$ cat config.mk
export PLATFORM = asap7
export DESIGN_NAME = period_meter
export DESIGN_NICKNAME = d
export VERILOG_FILES = /design/src/rtl/period_meter_pkg.sv /design/src/rtl/period_meter_sync_edge_det.sv /design/src/rtl/period_meter.sv
export SDC_FILE = /design/constraint.sdc
export NUM_CORES = 1
export LEC_CHECK = 0
export ABC_AREA = 0
export BUFFER_PORTS_ARGS = -buffer_cell BUFx2_ASAP7_75t_R
export CAP_MARGIN = 5
export CORE_MARGIN = 1
export CORE_UTILIZATION = 54
export CORNER = WC
export CTS_CLUSTER_SIZE = 28
export DETAILED_ROUTE_END_ITERATION = 10
export PLACE_DENSITY = 0.84
export SYNTH_ARGS = -nofsm -noshare
export SYNTH_HDL_FRONTEND = slang
export SYNTH_SLANG_ARGS = --single-unit
$ cat constraint.sdc
# times in ps, capacitances in fF
create_clock -name clk_in -period 515 [get_ports clk_in]
set_input_delay 51.5 -clock clk_in [delete_from_list [all_inputs] [get_ports clk_in]]
set_output_delay 51.5 -clock clk_in [all_outputs]
set_load 1 [all_outputs]
$ cat src/rtl/period_meter_pkg.sv
// Shared definitions for the period meter: FSM state encoding and parameter defaults.
package period_meter_pkg;

  typedef enum logic {
    ARM     = 1'b0,
    MEASURE = 1'b1
  } pm_state_e;

  localparam int unsigned PM_CNT_W   = 32;
  localparam int unsigned PM_TIMEOUT = 100_000_000;

endpackage

$ cat src/rtl/period_meter_sync_edge_det.sv
// Two-flop synchronizer for an asynchronous input followed by a one-flop edge detector.
module sync_edge_det (
  input  logic clk_in,
  input  logic rst_n,
  input  logic d,
  output logic rise,
  output logic fall
);

  logic s1_q;
  logic s2_q;
  logic prev_q;

  always_ff @(posedge clk_in or negedge rst_n) begin
    if (!rst_n) begin
      s1_q   <= 1'b0;
      s2_q   <= 1'b0;
      prev_q <= 1'b0;
    end else begin
      s1_q   <= d;
      s2_q   <= s1_q;
      prev_q <= s2_q;
    end
  end

  // Edges are flagged combinationally so the FSM reacts on the third clock after d moves.
  assign rise = s2_q & ~prev_q;
  assign fall = ~s2_q & prev_q;

endmodule

$ cat src/rtl/period_meter.sv
// Measures period and high time of an asynchronous square wave in clk_in cycles,
// with a valid/ack result handshake plus sticky timeout and overrun flags.
module period_meter
  import period_meter_pkg::*;
#(
  parameter int unsigned CNT_W   = PM_CNT_W,
  parameter int unsigned TIMEOUT = PM_TIMEOUT
) (
  input  logic             clk_in,
  input  logic             rst_n,
  input  logic             sig_in,
  input  logic             meas_ack,
  output logic             meas_valid,
  output logic [CNT_W-1:0] period,
  output logic [CNT_W-1:0] high_time,
  output logic             timeout,
  output logic             overrun
);

  // TIMEOUT must stay below 2^CNT_W so cnt reaches this value before it could wrap.
  localparam logic [CNT_W-1:0] CNT_LAST = CNT_W'(TIMEOUT - 1);

  pm_state_e        state_q, state_d;
  logic [CNT_W-1:0] cnt_q, cnt_d;
  logic [CNT_W-1:0] hi_cap_q, hi_cap_d;
  logic [CNT_W-1:0] period_q, period_d;
  logic [CNT_W-1:0] high_q, high_d;
  logic             valid_q, valid_d;
  logic             to_q, to_d;
  logic             ovr_q, ovr_d;
  logic             rise, fall;
  logic             load;
  logic             ack_s;

  sync_edge_det u_sync (
    .clk_in (clk_in),
    .rst_n  (rst_n),
    .d      (sig_in),
    .rise   (rise),
    .fall   (fall)
  );

  assign load  = (state_q == MEASURE) && rise;
  assign ack_s = meas_ack && valid_q;

  always_comb begin
    state_d  = state_q;
    cnt_d    = cnt_q;
    hi_cap_d = hi_cap_q;
    to_d     = to_q;
    case (state_q)
      ARM: begin
        if (rise) begin
          state_d = MEASURE;
          cnt_d   = CNT_W'(1);
        end
      end
      MEASURE: begin
        if (rise) begin
          cnt_d = CNT_W'(1);
        end else if (cnt_q == CNT_LAST) begin
          state_d = ARM;
          cnt_d   = '0;
          to_d    = 1'b1;
        end else begin
          if (fall) hi_cap_d = cnt_q;
          cnt_d = cnt_q + CNT_W'(1);
        end
      end
      default: state_d = ARM;
    endcase
    if (load) to_d = 1'b0;
  end

  // A load wins over an acknowledge in the same cycle; an ack still consumes the old result.
  always_comb begin
    period_d = period_q;
    high_d   = high_q;
    valid_d  = valid_q;
    ovr_d    = ovr_q;
    if (load) begin
      period_d = cnt_q;
      high_d   = hi_cap_q;
      valid_d  = 1'b1;
      if (valid_q && !meas_ack) ovr_d = 1'b1;
    end else if (ack_s) begin
      valid_d = 1'b0;
      ovr_d   = 1'b0;
    end
  end

  always_ff @(posedge clk_in or negedge rst_n) begin
    if (!rst_n) begin
      state_q  <= ARM;
      cnt_q    <= '0;
      hi_cap_q <= '0;
      period_q <= '0;
      high_q   <= '0;
      valid_q  <= 1'b0;
      to_q     <= 1'b0;
      ovr_q    <= 1'b0;
    end else begin
      state_q  <= state_d;
      cnt_q    <= cnt_d;
      hi_cap_q <= hi_cap_d;
      period_q <= period_d;
      high_q   <= high_d;
      valid_q  <= valid_d;
      to_q     <= to_d;
      ovr_q    <= ovr_d;
    end
  end

  assign meas_valid = valid_q;
  assign period     = period_q;
  assign high_time  = high_q;
  assign timeout    = to_q;
  assign overrun    = ovr_q;

endmodule

==> impl_metrics.json, run 1 <==
{
  "outcome": "complete, no violations",
  "ys_ff_latch": 135,
  "clock_latency_ps": 123,
  "switchingPower_mw": 0.1697,
  "pwr-share-clk_pct": 40.1,
  "area_delta_synth_final_pct": 20.69,
  "grt_max_degree": 86,
  "cts_root_buffer": "BUFx4",
  "clock-sinks": 135,
  "gp_congestion": 0.5761,
  "num_rows": 48,
  "dr_total_vias": 6366,
  "start_kind": "flip-flop",
  "grt_pass1_wl_mm": 2.904,
  "swShare_pct": 27.20,
  "netlist_instances": 636,
  "drive_gt1_share_pct": 32.84,
  "p_per_area_nw_per_um2": 5453,
  "die_w_um": 15.25,
  "m4_length_um": 210,
  "leakage_nw": 1069,
  "fin_nets": 867,
  "maxCapViolCount": 0,
  "n_fill_cell": 832,
  "rsz0062_at_grt": "no",
  "path_max_fanout": 14,
  "wl_m3_um": 868,
  "path_clk_slew_ps": 21,
  "grt_pass1_vias": 6010,
  "ys.flop_type": "DFFASRHQNx1",
  "cp_data_arrival_time_ps": 610,
  "path_class": "flip-flop to flip-flop",
  "track_usage_pct": 9.762,
  "drt_iter0_drc": 294,
  "portBuffers": 70,
  "dpl.hpwl_mm": 1.201,
  "worst_slew_pin_slew_ps": 234.1,
  "netlist.top_cell.by_area": "DFFASRHQNx1",
  "cp-end-kind": "flip-flop",
  "io_pins": 71,
  "power.internal_mw": 0.4530,
  "period_needed_ps": 497.7,
  "seqPwrFrac_pct": 39.6,
  "drtPass1Iterations": 6,
  "period_share_pct": 96.65,
  "skew_ps": 7.363,
  "synth.most_common_cell": "DFFASRHQNx1",
  "tritoncts": "built",
  "worstPathRequired_ps": 627,
  "die-area_um2": 232.5,
  "yosysUniqueCellTypes": 27,
  "initial_utilization_pct": 55.51,
  "comb_power_share_pct": 20.3,
  "drv_slew": 0,
  "netlist_top_cells_count": "DFFASRHQNx1, OA21x2, INVx1",
  "synth_area_um2": 94.79,
  "post-place-ws_ps": 20.73,
  "hold_viol_final": 0,
  "numCtsBuffers": 17,
  "antenna_cells": 0,
  "seq_area_frac_synth_pct": 53.99,
  "cts.path.max_buffers": 2,
  "setup_viol": 0,
  "hold_class": "primary input to flip-flop",
  "seq_area_um2": 51.18,
  "async_reset_ff_share_pct": 100.0,
  "final_cell_area_um2": 114.4,
  "fmax_mhz": 2009,
  "ctsHoldBuffers": 11,
  "postCtsSetupBuffers": 0,
  "ir_worst_vdd_uv": 2499,
  "wl_m2_um": 586,
  "synth.top_cell.area_share_pct": 53.99,
  "die_y_um": 15.25,
  "multi_input_area_um2": 35.05,
  "synth_warnings": 1,
  "avgRoutedWirePerCell_um": 1.780,
  "setup_ws_ps": 17.26,
  "synth.area.top_cells": "DFFASRHQNx1, OA21x2, NAND2x1",
  "syn_avg_cell_area_um2": 0.1490,
  "cts-htree-levels": 4,
  "wirelength_mm": 1.727,
  "grt.overflow.total": 0,
  "postPlaceCellArea_um2": 108.2,
  "drc": 0,
  "antenna_left": 0,
  "relSlewSlack_pct": 26.86,
  "core_um2": 170.8,
  "via_per_inst": 6.563
}
worst max-delay path: stages (launching register included):
cell and delay (ps):
DFFASRHQNx1 92, OR5x1 89, OR2x2 52, OR4x1 68, OA31x2 67, BUFx6f 46
AO21x1 33, AO22x2 39
power groups by stage:
stage / clock [mW] / sequential [mW] / combinational [mW]
final: 0.250 / 0.247 / 0.126
after global routing: 0.260 / 0.249 / 0.135
after CTS: 0.251 / 0.247 / 0.127
after detailed placement: 0 / 0.251 / 0.125
after global placement: 0 / 0.250 / 0.123
after floorplan: 0 / 0.250 / 0.0884
state kept, by name, indices dropped and copies added, names as in the netlist:
register,count
cnt_q,32
hi_cap_q,32
high_time,32
period,32
meas_valid,1
overrun,1
state_q,1
timeout,1
u_sync.prev_q,1
u_sync.s1_q,1
u_sync.s2_q,1
cells in the final DEF (no fill, tap or decap), types with 4 or more instances in the layout:
| cell | synthesis | layout |
|---|---|---|
| BUFx3 | 2 | 4 |
| AO32x1 | 4 | 4 |
| AO21x1 | 22 | 22 |
| AND4x1 | 6 | 6 |
| AOI21x1 | 38 | 38 |
| BUFx8 | 0 | 4 |
| AND3x1 | 9 | 9 |
| NAND2x1 | 71 | 71 |
| TIEHIx1 | 1 | 135 |
| OR2x2 | 7 | 7 |
| INVx1 | 99 | 99 |
| BUFx2 | 47 | 116 |
| DFFASRHQNx1 | 135 | 135 |
| OR4x1 | 14 | 14 |
| OAI21x1 | 15 | 15 |
| OR3x1 | 27 | 27 |
| BUFx10 | 0 | 21 |
| AND2x2 | 6 | 6 |
| OA21x2 | 106 | 106 |
| BUFx5 | 0 | 4 |
| NOR2x1 | 8 | 8 |
through the flow:
stage / cells / power [mW] / setup TNS (ps) / hold WS (ps) / util [%]
after floorplan: 770 / 0.3386 / -4.487 / 23.25 / -
after global placement: 929 / 0.3739 / 0 / 58.31 / 63.35
after detailed placement: 929 / 0.3763 / 0 / 58.44 / 63.35
after CTS: 970 / 0.6260 / 0 / 4.312 / 66.99
after global routing: 970 / 0.6442 / 0 / 2.224 / 66.99
final: 970 / 0.6238 / 0 / 8.174 / 66.99
layout make-up:
class                   count  area share (%)
clock buffers              26           4.359
multi-input cells         348           30.64
repair buffers            127           8.578
inverters                  99           3.785
clock inverters             4          0.2931
flip-flops and latches    135           44.74
tie cells                 135           5.162
well taps                  96           2.447
metal layers:
metal  track usage, %  up-vias  share of wire, %
M6                  0        0                 0
M1                  -     2378                 -
M4              2.800       65                12
M2              22.70     3482                34
M7                  0        -                 0
M5              3.253        0               3.5
M3              19.32      441                50
path summary, 6_finish.rpt:
| check | start | endpoint | slack [ps] | cells past startpoint |
|---|---|---|---|---|
| worst min-delay path | sig_in | u_sync.s1_q$_DFF_PN0_ | 8 | 4 |
| worst min register to register | u_sync.s1_q$_DFF_PN0_ | u_sync.s2_q$_DFF_PN0_ | 61 | 1 |
| worst max register to register | cnt_q[7]$_DFFE_PN0P_ | cnt_q[4]$_DFFE_PN0P_ | 17 | 7 |
| max in group asynchronous | rst_n | high_time[7]$_DFFE_PN0P_ | 382 | 5 |
| min in group asynchronous | rst_n | hi_cap_q[18]$_DFFE_PN0P_ | 22 | 5 |
| worst max-delay path | cnt_q[7]$_DFFE_PN0P_ | cnt_q[4]$_DFFE_PN0P_ | 17 | 7 |
cells by family (layout without fill, tap and decap cells):
family,after synthesis,count (layout),share of synthesized area (%)
compound gates,193,193,21.97
buf+inv,152,256,8.983
simple gates,152,152,14.51
flops,135,135,53.99
other cells,1,135,0.04615
xor+xnor,3,3,0.5076
Power figures use the tool's default switching activity.
==> inputs of run 2 (changes only) <==
==> constraint.sdc (replaced) <==
# times in ps, capacitances in fF
create_clock -name clk_in -period 515 [get_ports clk_in]
set_input_delay 103 -clock clk_in [delete_from_list [all_inputs] [get_ports clk_in]]
set_output_delay 103 -clock clk_in [all_outputs]
set_load 1 [all_outputs]
==> run 2 against run 1 <==
- clock skew rose by 0.21 ps
- clock power barely moved
- via count fell by 1.1%
- flip-flop and latch count did not move
- fmax fell by 1.1%
- largest cell class unchanged
- total power rose by 0.17%
- worst setup slack got worse by 5.8 ps
- sequential power barely moved
- count of clock-buffer cells in the layout fell by 2
==> impl_metrics.json, run 2 (synthesis gave the netlist of run 1 again) <==
{
  "outcome": "complete, no violations",
  "dpl.hpwl_mm": 1.218,
  "path_class": "flip-flop to flip-flop",
  "via_per_inst": 6.510,
  "gp_congestion": 0.5542,
  "maxCapViolCount": 0,
  "fin_cells": 967,
  "r2r_slack_ps": 11,
  "skew_ps": 7.568,
  "io_pins": 71,
  "dr_total_vias": 6295,
  "antenna_left": 0,
  "grt_pass1_vias": 5781,
  "numCtsBuffers": 17,
  "hold_class": "primary input to async pin",
  "p_per_area_nw_per_um2": 5473,
  "clock-sinks": 135,
  "path_clk_slew_ps": 22,
  "wirelength_mm": 1.714,
  "track_usage_pct": 9.491,
  "path_max_fanout": 13,
  "core_um2": 170.8,
  "grt.overflow.total": 0,
  "avgRoutedWirePerCell_um": 1.772,
  "tns_ps": 0,
  "post-place-ws_ps": 21.48,
  "worstPathRequired_ps": 628,
  "period_share_pct": 97.77,
  "drt_iter0_drc": 195,
  "drc": 0,
  "m4_length_um": 178,
  "fin_nets": 862,
  "area_delta_synth_final_pct": 20.46,
  "finalPower_mw": 0.6249,
  "grt_max_degree": 61,
  "cts-resized-gates": 0,
  "reg2reg_depth": 7,
  "final_cell_mix": "DFFASRHQNx1, TIEHIx1, BUFx2",
  "wl_m3_um": 871,
  "tritoncts": "built",
  "setup_ws_ps": 11.48,
  "worst_slew_pin_slew_ps": 165.1,
  "drtPass1Iterations": 4,
  "cp-end-kind": "flip-flop",
  "grt_pass1_wl_mm": 2.806,
  "clock_latency_ps": 124,
  "hold_viol_final": 0,
  "antenna_cells": 0,
  "cp_data_arrival_time_ps": 617,
  "setup_viol": 0,
  "cts_root_buffer": "BUFx4",
  "die_w_um": 15.25,
  "wl_m2_um": 619,
  "start_kind": "flip-flop",
  "rsz0062_at_grt": "no",
  "r2r-end": "cnt_q[4]$_DFFE_PN0P_",
  "portBuffers": 70,
  "cts.path.max_buffers": 2,
  "leakage_nw": 1070,
  "die-area_um2": 232.5,
  "relSlewSlack_pct": 48.42,
  "ir_worst_vdd_uv": 2045,
  "r2r_start": "cnt_q[7]$_DFFE_PN0P_",
  "num_rows": 48,
  "dp_cells": 931,
  "period_needed_ps": 503.5,
  "initial_utilization_pct": 55.51,
  "drv_slew": 0,
  "cts-htree-levels": 4,
  "die_y_um": 15.25,
  "drive_gt1_share_pct": 32.61,
  "fmax_mhz": 1986
}
## run 2: cell types whose count changed in the layout (fill, tap and decap cells not counted)
cell    delta
BUFx2      -6
BUFx3      -2
BUFx5      +1
BUFx6f     +2
BUFx8      -2
INVx3      +2
INVx4      +1
INVx5      +1
## run 2: final cells by class
type,instances,area [um^2]
Multi-Input combinational cell,348,35.05
Fill cell,858,56.59
Timing Repair Buffer,122,9.506
Sequential cell,135,51.18
Tap cell,96,2.799
Clock buffer,24,4.739
Inverter,99,4.330
Tie cell,135,5.905
Clock inverter,8,0.6707
## run 2: stage by stage
stage | hold WS [ps] | area [um^2] | util, %
after global placement | 68.01 | 108.5 | 63.52
after detailed placement | 72.46 | 108.5 | 63.52
after floorplan | 67.23 | 100.7 | -
final | 13.82 | 114.2 | 66.86
after CTS | 0.5976 | 114.1 | 66.82
after global routing | 9.947 | 114.2 | 66.86
## run 2: per-layer routing
metal	up-vias	share of wire, %	global-route usage (%)
M7	-	0	0
M6	0	0	0
M5	0	2.6	2.645
M4	54	10	2.834
M3	387	51	19.08
M2	3484	36	22.09
M1	2370	-	-
## run 2: repair_timing
action                                 in CTS  in global routing
setup buffers                               0                  0
hold buffers                                3                  1
endpoints found under the hold margin      61                  1
## run 2: critical path, stage by stage, from the launching register on
cell	delay, ps
DFFASRHQNx1	96
OR5x1	90
OR2x2	51
OR4x1	67
OA31x2	67
BUFx6f	46
AO21x1	34
AO22x2	40
## run 2: worst max-delay path by stage
stage                               startpoint                     to  slack, ps  depth (start not counted)
after floorplan           cnt_q[0]$_DFFE_PN0P_  cnt_q[28]$_DFFE_PN0P_         -4                          9
after global placement    cnt_q[0]$_DFFE_PN0P_   cnt_q[4]$_DFFE_PN0P_         30                          7
after detailed placement  cnt_q[0]$_DFFE_PN0P_   cnt_q[4]$_DFFE_PN0P_         21                          7
after CTS                 cnt_q[7]$_DFFE_PN0P_   cnt_q[4]$_DFFE_PN0P_         14                          7
after global routing      cnt_q[7]$_DFFE_PN0P_   cnt_q[4]$_DFFE_PN0P_          4                          7
final                     cnt_q[7]$_DFFE_PN0P_   cnt_q[4]$_DFFE_PN0P_         11                          7
## run 2: where the power goes
group / switching, mW / internal (mW) / total [mW]
registers: 0.0137 / 0.233 / 0.247
logic: 0.0642 / 0.0609 / 0.126
clock network: 0.0972 / 0.155 / 0.252
